### src/rtl/loop_sequencer_if.sv
// ADC request/response handshake and PWM duty update bundle for loop_sequencer.
// master = sequencer side, slave = ADC SPI master / PWM side.
interface loop_sequencer_if;
  logic        adc_start;
  logic        adc_done;
  logic [11:0] adc_data;
  logic [9:0]  duty_mag;
  logic        duty_dir;
  logic        duty_valid;

  modport master (
    output adc_start, duty_mag, duty_dir, duty_valid,
    input  adc_done, adc_data
  );

  modport slave (
    input  adc_start, duty_mag, duty_dir, duty_valid,
    output adc_done, adc_data
  );
endinterface

### src/rtl/loop_sequencer.sv
// Periodic proportional control loop: tick -> ADC sample -> P-term -> duty update,
// with ADC timeout and missed-tick (overrun) sticky flags.
module loop_sequencer #(
  parameter int unsigned PERIOD_CYCLES = 1000,
  parameter int unsigned ADC_TIMEOUT   = 255,
  parameter int unsigned KP_SHIFT      = 4
) (
  input  logic                   clk,
  input  logic                   reset_n,
  input  logic                   enable,
  input  logic [11:0]            setpoint,
  input  logic                   setpoint_valid,
  input  logic [7:0]             kp,
  input  logic                   clear_faults,
  loop_sequencer_if.master       bus,
  output logic                   fault,
  output logic                   overrun,
  output logic [15:0]            sample_cnt
);

  localparam int unsigned PW = $clog2(PERIOD_CYCLES);
  localparam int unsigned TW = (ADC_TIMEOUT > 1) ? $clog2(ADC_TIMEOUT + 1) : 1;
  localparam logic [PW-1:0] PER_LAST = PW'(PERIOD_CYCLES - 1);
  localparam logic [TW-1:0] TO_LAST  = TW'(ADC_TIMEOUT - 1);

  typedef enum logic [2:0] {
    IDLE, WAIT_TICK, ADC_REQ, ADC_WAIT, COMPUTE, UPDATE
  } state_t;

  state_t          state, state_n;
  logic [PW-1:0]   per_cnt;
  logic [TW-1:0]   to_cnt;
  logic [11:0]     sp_reg, snap, sample;
  logic [9:0]      duty_mag;
  logic            duty_dir, duty_valid;
  logic            tick, adc_fire, to_fire;
  logic signed [12:0] err;
  logic signed [20:0] err_x, kp_x, prod, scaled;
  logic [20:0]     absval;
  logic [9:0]      mag_c;

  assign tick     = enable && (per_cnt == PER_LAST);
  assign adc_fire = (state == ADC_WAIT) && bus.adc_done;
  // adc_done beats the timeout when both land on the last wait cycle
  assign to_fire  = (state == ADC_WAIT) && !bus.adc_done && (to_cnt == TO_LAST);

  assign bus.adc_start  = (state == ADC_REQ);
  assign bus.duty_mag   = duty_mag;
  assign bus.duty_dir   = duty_dir;
  assign bus.duty_valid = duty_valid;

  always_ff @(posedge clk or negedge reset_n) begin
    if (!reset_n)                per_cnt <= '0;
    else if (!enable)            per_cnt <= '0;
    else if (per_cnt == PER_LAST) per_cnt <= '0;
    else                         per_cnt <= per_cnt + PW'(1);
  end

  always_comb begin
    state_n = state;
    if (!enable) begin
      state_n = IDLE;
    end else begin
      case (state)
        IDLE:      state_n = WAIT_TICK;
        WAIT_TICK: if (tick) state_n = ADC_REQ;
        ADC_REQ:   state_n = ADC_WAIT;
        ADC_WAIT:  if (bus.adc_done) state_n = COMPUTE;
                   else if (to_fire) state_n = WAIT_TICK;
        COMPUTE:   state_n = UPDATE;
        UPDATE:    state_n = WAIT_TICK;
        default:   state_n = IDLE;
      endcase
    end
  end

  always_comb begin
    err    = $signed({1'b0, snap}) - $signed({1'b0, sample});
    err_x  = 21'(err);
    kp_x   = {13'b0, kp};
    prod   = err_x * kp_x;
    scaled = prod >>> KP_SHIFT;
    absval = scaled[20] ? $unsigned(-scaled) : $unsigned(scaled);
    mag_c  = (absval > 21'd1023) ? 10'd1023 : absval[9:0];
  end

  always_ff @(posedge clk or negedge reset_n) begin
    if (!reset_n) begin
      state      <= IDLE;
      to_cnt     <= '0;
      sp_reg     <= '0;
      snap       <= '0;
      sample     <= '0;
      duty_mag   <= '0;
      duty_dir   <= 1'b0;
      duty_valid <= 1'b0;
      fault      <= 1'b0;
      overrun    <= 1'b0;
      sample_cnt <= '0;
    end else begin
      state      <= state_n;
      duty_valid <= 1'b0;
      if (setpoint_valid) sp_reg <= setpoint;
      if (state == ADC_REQ) begin
        snap   <= sp_reg;
        to_cnt <= '0;
      end
      if (state == ADC_WAIT) to_cnt <= to_cnt + TW'(1);
      if (adc_fire) sample <= bus.adc_data;

      // duty registers load at the end of COMPUTE so they read new in UPDATE
      if (enable && state == COMPUTE) begin
        duty_mag   <= mag_c;
        duty_dir   <= scaled[20];
        duty_valid <= 1'b1;
        sample_cnt <= sample_cnt + 16'd1;
      end else if (enable && to_fire) begin
        duty_mag   <= '0;
        duty_dir   <= 1'b0;
        duty_valid <= 1'b1;
      end

      if (enable && to_fire) fault <= 1'b1;
      else if (clear_faults) fault <= 1'b0;

      if (tick && state != WAIT_TICK) overrun <= 1'b1;
      else if (clear_faults)          overrun <= 1'b0;
    end
  end

endmodule

### src/flat_wrapper.sv
// flat-port wrapper written by rule: the top's interface ports become plain ports
module loop_sequencer_flat 
#(
  parameter int unsigned PERIOD_CYCLES = 1000,
  parameter int unsigned ADC_TIMEOUT   = 255,
  parameter int unsigned KP_SHIFT      = 4
)
  (clk, reset_n, enable, setpoint, setpoint_valid, kp, clear_faults, fault, overrun, sample_cnt, bus_adc_start, bus_duty_mag, bus_duty_dir, bus_duty_valid, bus_adc_done, bus_adc_data);
  loop_sequencer_if bus_i ();
  input  logic clk;
  input  logic reset_n;
  input  logic enable;
  input  logic [11:0] setpoint;
  input  logic setpoint_valid;
  input  logic [7:0] kp;
  input  logic clear_faults;
  output logic fault;
  output logic overrun;
  output logic [15:0] sample_cnt;
  output wire logic [$bits(bus_i.adc_start)-1:0] bus_adc_start;
  output wire logic [$bits(bus_i.duty_mag)-1:0] bus_duty_mag;
  output wire logic [$bits(bus_i.duty_dir)-1:0] bus_duty_dir;
  output wire logic [$bits(bus_i.duty_valid)-1:0] bus_duty_valid;
  input wire logic [$bits(bus_i.adc_done)-1:0] bus_adc_done;
  input wire logic [$bits(bus_i.adc_data)-1:0] bus_adc_data;
  assign bus_adc_start = bus_i.adc_start;
  assign bus_duty_mag = bus_i.duty_mag;
  assign bus_duty_dir = bus_i.duty_dir;
  assign bus_duty_valid = bus_i.duty_valid;
  assign bus_i.adc_done = bus_adc_done;
  assign bus_i.adc_data = bus_adc_data;
  loop_sequencer #(.PERIOD_CYCLES(PERIOD_CYCLES), .ADC_TIMEOUT(ADC_TIMEOUT), .KP_SHIFT(KP_SHIFT)) u_core (.clk(clk), .reset_n(reset_n), .enable(enable), .setpoint(setpoint), .setpoint_valid(setpoint_valid), .kp(kp), .clear_faults(clear_faults), .bus(bus_i), .fault(fault), .overrun(overrun), .sample_cnt(sample_cnt));
endmodule
### config.mk
export PLATFORM = asap7
export DESIGN_NAME = loop_sequencer_flat
export DESIGN_NICKNAME = d
export VERILOG_FILES = /design/src/rtl/loop_sequencer_if.sv /design/src/rtl/loop_sequencer.sv /design/src/flat_wrapper.sv
export SDC_FILE = /design/constraint.sdc
export NUM_CORES = 1
export LEC_CHECK = 0
export BUFFER_PORTS_ARGS = -buffer_cell BUFx2_ASAP7_75t_R
export CAP_MARGIN = 20
export CORE_UTILIZATION = 35
export CORNER = BC
export DETAILED_ROUTE_END_ITERATION = 10
export PLACE_DENSITY = 0.61
export SYNTH_ARGS = -nofsm -noshare
export SYNTH_HDL_FRONTEND = slang
export SYNTH_SLANG_ARGS = --single-unit
export TNS_END_PERCENT = 20
### constraint.sdc
# times in ps, capacitances in fF
create_clock -name clk -period 690 [get_ports clk]
set_input_delay 69 -clock clk [delete_from_list [all_inputs] [get_ports clk]]
set_output_delay 69 -clock clk [all_outputs]
set_load 2 [all_outputs]
==> results.sh, run 1 <==
export IMPL_outcome="finished with violations"
export IMPL_violations="negative setup slack"
export IMPL_htreeDepth=3
export IMPL_largest_reg_flops=16
export IMPL_layout_nets=1367
export IMPL_port_buffer_count=68
export IMPL_dieArea_um2=447
export IMPL_r2r_slack_ps=-66
export IMPL_dieWidth_um=21.1
export IMPL_worstPathMaxFanout=6
export IMPL_hold_start="clear_faults"
export IMPL_cp_slowest_cell="FAx1"
export IMPL_dieHeight_um=21.1
export IMPL_synth_area_um2=128
export IMPL_clk_pin_slew_worst_paths_ps=22
export IMPL_dominantRegCellSynth="DFFASRHQNx1"
export IMPL_stdcell_area_um2=153
export IMPL_clk_path_buf_depth=2
export IMPL_crit_arrival_ps=802
export IMPL_worst_slew_pin_slew_ps=190
export IMPL_ff_latch_area_um2=33.0
export IMPL_hold_path_cell_count=2
export IMPL_crit_required_ps=736
export IMPL_placed_area_um2=151
export IMPL_r2r_cells=30
export IMPL_io_pins=69
export IMPL_drc=0
export IMPL_r2r_start="u_core.sample[0]"
export IMPL_dp_cells=1384
export IMPL_grt_pass1_vias=8472
export IMPL_worstSkewPairLatency_ps=51
export IMPL_drtIter0Drc=209
export IMPL_grt_usage_pct=6.42
export IMPL_drive_gt1_share_pct=42.7
export IMPL_cts_root_buf="BUFx4"
export IMPL_finalCritPeriodShare_pct=110
export IMPL_yosysWarnings=1
export IMPL_clock_skew_final_ps=4.18
export IMPL_crit_type="reg -> reg"
export IMPL_r2r_end="u_core.bus.duty_mag[3]"
export IMPL_num_fill_cells=1878
export IMPL_synth_top_cells_by_area="DFFASRHQNx1 (26%), FAx1 (12%), XNOR2x2 (11%)"
export IMPL_post_drt_wl_per_cell_um=1.63
export IMPL_synthDistinctLibCells=47
export IMPL_rsz0062_at_grt="true"
export IMPL_dpl_hpwl_um=1990
export IMPL_final_cells=1401
export IMPL_grt_overflow_total=0
export IMPL_crit_top_cell="FAx1"
export IMPL_max_stage_delay_ps=46
export IMPL_drt_total_wl_um=2280
export IMPL_min_path_type="in -> reg"
export IMPL_hold_viol_final=0
export IMPL_cts_tree="done"
export IMPL_num_antenna_cells=0
export IMPL_core_area_um2=360
export IMPL_synth_avg_cell_area_um2=0.130
export IMPL_gp_congestion=0.547
export IMPL_cp_start_kind="register"
export IMPL_drv_cap=0
export IMPL_setup_viol=11
export IMPL_grt_first_pass_wirelength_um=3880
export IMPL_regMostFlops="u_core.sample_cnt"
export IMPL_relSlewSlack_pct=40.6
export IMPL_yosysTopAreaCell="DFFASRHQNx1"
export IMPL_synth_seq_area_share_pct=25.7
export IMPL_rows=70
export IMPL_vias=8733
export IMPL_cts_resized=0
export IMPL_min_to="u_core.overrun"
export IMPL_report_final_slew_viol_count=0
export IMPL_via_per_inst=6.23
export IMPL_grt_max_degree=61
export IMPL_netlist_area_leader_share_pct=25.7
export IMPL_multi_input_area_um2=85.2
export IMPL_cts_buffers_inserted=9
export IMPL_fin_ws_ps=-65.9
export IMPL_ys_seq_elements=87
export IMPL_initial_core_util_pct=35.6
export IMPL_period_needed_ps=756
export IMPL_dr_pass1_iters=4
export IMPL_synthCells=983
export IMPL_crit_path_end_kind="register"
export IMPL_clock_fmax_mhz=1320
export IMPL_cts_num_sinks=87
export IMPL_async_reset_ff_share_pct=100
export IMPL_detail_route_antenna_nets=0
export IMPL_syn_to_final_growth_pct=19.5
-- worst max-delay path by stage --
stage,start,to,slack (ps)
after floorplan,u_core.sample[0],u_core.bus.duty_mag[0],-80
after global placement,u_core.sample[0],u_core.bus.duty_mag[0],-58
after detailed placement,u_core.sample[0],u_core.bus.duty_mag[0],-66
after CTS,u_core.sample[0],u_core.bus.duty_mag[6],-68
after global routing,u_core.sample[0],u_core.bus.duty_mag[4],-95
final,u_core.sample[0],u_core.bus.duty_mag[3],-66
-- cell families (layout without fill, tap and decap cells) --
family,count (synthesis),in the layout,share of synthesized area [%]
AND/OR/NAND/NOR,334,334,23.7
buffers and inverters,194,386,7.81
AO/OA/AOI/OAI,159,159,14.8
XOR/XNOR,110,110,13.8
adder cells (fa/ha/maj),98,98,14.2
flip-flops,87,87,25.7
other,1,87,0.0341
-- per-stage QoR --
step	setup TNS (ps)	utilization, %	setup WS, ps	hold slack, ps
global route	-980	42.5	-95.1	18.7
global placement	-579	41.9	-58.1	38.4
detailed placement	-666	41.9	-66.0	39.0
finish	-663	42.5	-65.9	23.0
floorplan	-806	-	-80.3	37.0
CTS	-687	42.5	-67.7	19.4
-- synthesized netlist by cell type (4+ instances only) --
cell / instances
OR3x1: 28
XOR2x2: 21
AO22x1: 7
OA21x2: 30
AND3x1: 42
OR4x1: 9
NAND2x1: 85
BUFx2: 25
AO221x2: 6
DFFASRHQNx1: 87
OR2x4: 4
XNOR2x2: 89
OR5x1: 5
AO221x1: 9
AO211x2: 4
OAI22x1: 4
OR2x2: 17
INVx1: 157
FAx1: 73
NAND3x1: 4
NOR2x1: 43
AO21x1: 50
OAI21x1: 11
AND2x2: 90
OA211x2: 9
AOI21x1: 13
MAJx2: 25
-- placed cells by master (no fill, tap or decap), types with 50 or more instances in the layout --
cell         instances
AND2x2              90
AO21x1              50
BUFx2               68
BUFx3              134
DFFASRHQNx1         87
FAx1                73
INVx1              157
NAND2x1             84
TIEHIx1             87
XNOR2x2             89
-- critical path: cells and delay by family, from the launching register on --
kind | cells | cell delay (ps)
AND/OR/NAND/NOR | 8 | 161
flip-flops | 1 | 46
adder cells (fa/ha/maj) | 8 | 246
XOR/XNOR | 3 | 93
AO/OA/AOI/OAI | 8 | 162
buffers and inverters | 3 | 40
-- layer usage --
layer,global-route usage [%],up-vias,wire (um)
M1,-,3458,-
M6,0,0,0
M3,13.5,287,1180
M4,1.57,45,133
M7,0,-,0
M5,1.20,0,37
M2,14.9,4943,928
-- timing repair --
action | CTS | global route
pin swaps | 1 | 2
endpoints found under the hold margin | 0 | 0
cloned | 0 | 0
endpoints found under the setup margin | 11 | 11
setup buffers | 1 | 0
hold buffers | 0 | 0
-- cell type report --
cell class / instances / share of cell area (%)
repair buffers: 209 / 11.5
multi-input cells: 701 / 55.6
clock inverters: 5 / 0.628
inverters: 161 / 4.65
well taps: 140 / 2.66
clock buffers: 11 / 0.904
tie cells: 87 / 2.48
flip-flops and latches: 87 / 21.5
Power of run 1 is left out: the tool's default activity adds up to more than one toggle a clock period on the data nets, which glitch-free logic cannot reach.
==> run 2: changes to the inputs <==
--- a/config.mk
+++ b/config.mk
@@ -5,12 +5,13 @@
 export SDC_FILE = /design/constraint.sdc
 export NUM_CORES = 1
 export LEC_CHECK = 0
-export BUFFER_PORTS_ARGS = -buffer_cell BUFx2_ASAP7_75t_R
+export BUFFER_PORTS_ARGS = -buffer_cell BUFx3_ASAP7_75t_R
 export CAP_MARGIN = 20
 export CORE_UTILIZATION = 35
 export CORNER = BC
 export DETAILED_ROUTE_END_ITERATION = 10
 export PLACE_DENSITY = 0.61
+export SETUP_SLACK_MARGIN = 10.0
 export SYNTH_ARGS = -nofsm -noshare
 export SYNTH_HDL_FRONTEND = slang
 export SYNTH_SLANG_ARGS = --single-unit
==> results.sh, run 2 (synthesized netlist as in run 1, its figures left out) <==
export IMPL_outcome="finished with violations"
export IMPL_violations="negative setup slack"
export IMPL_io_pins=69
export IMPL_cp_slowest_cell="FAx1"
export IMPL_max_stage_delay_ps=49
export IMPL_post_drt_wl_per_cell_um=1.65
export IMPL_fin_hold_ws_ps=19.6
export IMPL_min_path_type="in -> async"
export IMPL_cts_resized=0
export IMPL_grt_pass1_vias=8557
export IMPL_finalCritPeriodShare_pct=109
export IMPL_r2r_start="u_core.sample[0]"
export IMPL_crit_end="u_core.bus.duty_mag[4]"
export IMPL_dieHeight_um=21.1
export IMPL_drt_total_wl_um=2300
export IMPL_hold_viol_final=0
export IMPL_dr_pass1_iters=4
export IMPL_crit_path_end_kind="register"
export IMPL_core_area_um2=360
export IMPL_crit_arrival_ps=796
export IMPL_initial_core_util_pct=35.6
export IMPL_r2r_slack_ps=-60
export IMPL_period_needed_ps=750
export IMPL_clk_path_buf_depth=2
export IMPL_r2r_cells=31
export IMPL_drv_cap=0
export IMPL_cts_buffers_inserted=9
export IMPL_drive_gt1_share_pct=42.6
export IMPL_syn_to_final_growth_pct=19.4
export IMPL_drc=0
export IMPL_crit_type="reg -> reg"
export IMPL_worstPathMaxFanout=7
export IMPL_fin_ws_ps=-60.3
export IMPL_placed_area_um2=151
export IMPL_regMostFlops="u_core.sample_cnt"
export IMPL_r2r_end="u_core.bus.duty_mag[4]"
export IMPL_worstSkewPairLatency_ps=51
export IMPL_cts_root_buf="BUFx4"
export IMPL_clk_pin_slew_worst_paths_ps=21
export IMPL_relSlewSlack_pct=39.1
export IMPL_grt_max_degree=65
export IMPL_grt_usage_pct=6.54
export IMPL_num_antenna_cells=0
export IMPL_drtIter0Drc=239
export IMPL_dp_slack_ps=-66.7
export IMPL_rsz0062_at_grt="true"
export IMPL_setup_viol=11
export IMPL_num_fill_cells=1856
export IMPL_crit_top_cell="FAx1"
export IMPL_htreeDepth=3
export IMPL_dieWidth_um=21.1
export IMPL_port_buffer_count=68
export IMPL_via_per_inst=6.32
export IMPL_m4WireLength_um=142
export IMPL_rows=70
export IMPL_clock_fmax_mhz=1330
export IMPL_dieArea_um2=447
export IMPL_grt_overflow_total=0
export IMPL_largest_reg_flops=16
export IMPL_crit_required_ps=736
export IMPL_fin_setup_tns_ps=-604
export IMPL_hold_buffers=0
export IMPL_m2Wirelength_um=939
export IMPL_cts_num_sinks=87
export IMPL_gp_congestion=0.548
export IMPL_clock_skew_final_ps=4.34
export IMPL_stdcell_area_um2=153
export IMPL_layout_nets=1363
export IMPL_final_cell_mix="BUFx3 (204), INVx1 (157), AND2x2 (90)"
export IMPL_layout_commonest_cell="BUFx3"
export IMPL_grt_first_pass_wirelength_um=3950
export IMPL_dpl_hpwl_um=1970
export IMPL_dr_wl_m3_um=1180
export IMPL_vias=8825
export IMPL_cts_tree="done"
export IMPL_detail_route_antenna_nets=0
export IMPL_report_final_slew_viol_count=0
export IMPL_worst_slew_pin_slew_ps=195
export IMPL_cp_start_kind="register"
export IMPL_setup_worst_path_start="u_core.sample[0]"
run 2: critical path, delay by kind of cell, from the launching register on:
kind | cells | cell delay (ps)
flip-flops | 1 | 45
AO/OA/AOI/OAI | 7 | 141
XOR/XNOR | 3 | 94
buffers and inverters | 6 | 90
AND/OR/NAND/NOR | 9 | 171
adder cells (fa/ha/maj) | 6 | 200
run 2: layout make-up:
| cell class | instances | area [um^2] | share of cell area, % |
|---|---|---|---|
| repair buffers | 205 | 18.0 | 11.8 |
| well taps | 140 | 4.08 | 2.67 |
| clock inverters | 5 | 0.700 | 0.457 |
| tie cells | 87 | 3.81 | 2.49 |
| clock buffers | 11 | 1.17 | 0.762 |
| inverters | 161 | 7.13 | 4.66 |
| flip-flops and latches | 87 | 33.0 | 21.5 |
| multi-input cells | 701 | 85.2 | 55.7 |
run 2: what timing repair did:
| action | 4_1_cts | 5_1_grt |
|---|---|---|
| pin swaps | 9 | 6 |
| setup buffers | 4 | 0 |
| setup endpoints to repair | 11 | 11 |
run 2: worst min-delay path by stage:
stage,from,to,cells after the start
global route,reset_n,u_core.bus.duty_valid,1
global placement,u_core.fault,u_core.fault,1
CTS,reset_n,u_core.bus.duty_valid,1
floorplan,u_core.fault,u_core.fault,1
finish,reset_n,u_core.bus.duty_valid,1
detailed placement,u_core.overrun,u_core.overrun,1
run 2: through the flow:
stage	std cells	utilization, %
floorplan	1069	-
global placement	1377	41.9
detailed placement	1377	41.9
CTS	1397	42.5
global route	1397	42.5
finish	1397	42.5
run 2: layer usage:
layer	vias up	part of all wire (%)	GRT usage [%]
M4	43	6.2	1.54
M2	5020	41	15.1
M1	3449	-	-
M5	0	2.0	1.38
M3	313	51	13.7
M6	0	0	0
M7	-	0	0
Power of run 2 is left out for the same reason.
==> run 3: changes to the inputs <==
--- a/config.mk
+++ b/config.mk
@@ -7,10 +7,11 @@
 export LEC_CHECK = 0
 export BUFFER_PORTS_ARGS = -buffer_cell BUFx3_ASAP7_75t_R
 export CAP_MARGIN = 20
-export CORE_UTILIZATION = 35
+export CORE_ASPECT_RATIO = 1.1
+export CORE_UTILIZATION = 38
 export CORNER = BC
 export DETAILED_ROUTE_END_ITERATION = 10
-export PLACE_DENSITY = 0.61
+export PLACE_DENSITY = 0.65
 export SETUP_SLACK_MARGIN = 10.0
 export SYNTH_ARGS = -nofsm -noshare
 export SYNTH_HDL_FRONTEND = slang
==> results.sh, run 3 (synthesized netlist as in run 1, its figures left out) <==
export IMPL_initial_core_util_pct=38.4
export IMPL_crit_arrival_ps=794
export IMPL_drt_total_wl_um=2310
export IMPL_core_area_um2=334
export IMPL_htreeDepth=3
export IMPL_clk_pin_slew_worst_paths_ps=20
export IMPL_port_buffer_count=68
export IMPL_final_util_pct=46.1
export IMPL_cts_tree="done"
export IMPL_via_per_inst=6.22
export IMPL_worstPathMaxFanout=6
export IMPL_cts_root_buf="BUFx4"
export IMPL_gp_congestion=0.545
export IMPL_m2Wirelength_um=889
export IMPL_crit_required_ps=735
export IMPL_report_final_slew_viol_count=0
export IMPL_regMostFlops="u_core.sample_cnt"
export IMPL_r2r_slack_ps=-59
export IMPL_detail_route_antenna_nets=0
export IMPL_grt_first_pass_wirelength_um=3970
export IMPL_post_drt_wl_per_cell_um=1.64
export IMPL_path_delay_family="compound AO/OA/AOI/OAI gates"
export IMPL_crit_path_end_kind="register"
export IMPL_cts_buffers_inserted=9
export IMPL_max_stage_delay_ps=44
export IMPL_violations="negative setup slack"
export IMPL_num_fill_cells=1713
export IMPL_rows=71
export IMPL_outcome="finished with violations"
export IMPL_layout_commonest_cell="BUFx3"
export IMPL_dieArea_um2=415
export IMPL_io_pins=69
export IMPL_drive_gt1_share_pct=42.9
export IMPL_cts_num_sinks=87
export IMPL_dr_pass1_iters=4
export IMPL_grt_max_degree=58
export IMPL_dpl_hpwl_um=1960
export IMPL_rsz0062_at_grt="true"
export IMPL_drtIter0Drc=219
export IMPL_clock_skew_final_ps=4.92
export IMPL_period_needed_ps=749
export IMPL_vias=8744
export IMPL_setup_viol=11
export IMPL_grt_usage_pct=7.09
export IMPL_cp_slowest_cell="DFFASRHQNx1"
export IMPL_drc=0
export IMPL_hold_viol_final=0
export IMPL_fin_setup_tns_ps=-597
export IMPL_stdcell_area_um2=154
export IMPL_num_antenna_cells=0
export IMPL_layout_nets=1370
export IMPL_m4WireLength_um=122
export IMPL_cp_num_buf_inv=8
export IMPL_hold_buffers=0
export IMPL_worst_slew_pin_slew_ps=160
export IMPL_syn_to_final_growth_pct=20.1
export IMPL_drv_cap=0
export IMPL_fin_ws_ps=-59.4
export IMPL_grt_overflow_total=0
export IMPL_cp_start_kind="register"
export IMPL_finalCritPeriodShare_pct=109
export IMPL_r2r_start="u_core.sample[0]"
export IMPL_clock_fmax_mhz=1330
export IMPL_worstSkewPairLatency_ps=52
export IMPL_placed_area_um2=152
export IMPL_dp_slack_ps=-65.4
export IMPL_hold_start="clear_faults"
export IMPL_crit_type="reg -> reg"
export IMPL_dr_wl_m3_um=1250
export IMPL_dieWidth_um=19.5
export IMPL_clk_path_buf_depth=2
export IMPL_min_path_type="in -> reg"
export IMPL_relSlewSlack_pct=49.9
export IMPL_final_cell_mix="BUFx3 (208), INVx1 (157), AND2x2 (90)"
export IMPL_dieHeight_um=21.3
export IMPL_largest_reg_flops=16
export IMPL_grt_pass1_vias=8567
export IMPL_setup_worst_path_start="u_core.sample[0]"
## run 3: changes by cell type in the layout (fill, tap and decap cells not counted), sizes merged
cell	previous run	this run
CKINVDC	1	0
BUF	216	224
## run 3: worst paths after layout
kind                                          endpoint  cells after the start
worst max-delay path            u_core.bus.duty_mag[4]                     34
worst min-delay path                    u_core.overrun                      2
worst max register to register  u_core.bus.duty_mag[4]                     34
worst min register to register            u_core.fault                      1
max in group asynchronous               u_core.snap[6]                      2
min in group asynchronous        u_core.bus.duty_valid                      1
## run 3: final cells by class
class | instances | area [um^2] | area share, %
timing repair buffer | 212 | 19.0 | 12.3
clock inverter | 4 | 0.321 | 0.208
sequential | 87 | 33.0 | 21.4
tap | 142 | 4.14 | 2.69
inverter | 161 | 7.13 | 4.63
clock buffer | 12 | 1.40 | 0.909
multi-input combinational | 701 | 85.2 | 55.4
tie | 87 | 3.81 | 2.47
## run 3: per-stage QoR
step	std cells	hold slack (ps)
detailed placement	1384	38.6
CTS	1405	19.6
global route	1406	19.3
floorplan	1069	37.0
global placement	1383	38.3
finish	1406	22.7
## run 3: metal layers
layer | global-route usage [%] | share of wire, %
M2 | 15.6 | 39
M3 | 15.7 | 54
M4 | 1.54 | 5.3
M5 | 1.41 | 2.0
M6 | 0 | 0
M7 | 0 | 0
## run 3: worst reg2reg max path: cells and delay by family, from the launching register on
family	cells	stage delay, ps
buffers and inverters	8	118
flip-flops	1	44
adder cells (fa/ha/maj)	6	168
XOR/XNOR	2	61
AND/OR/NAND/NOR	9	174
AO/OA/AOI/OAI	9	181
## run 3: repair_timing
item | in CTS | in global routing
setup buffers | 5 | 1
gates resized for setup | 0 | 0
endpoints found under the setup margin | 11 | 11
pin swaps | 5 | 1
Power of run 3 is left out for the same reason.
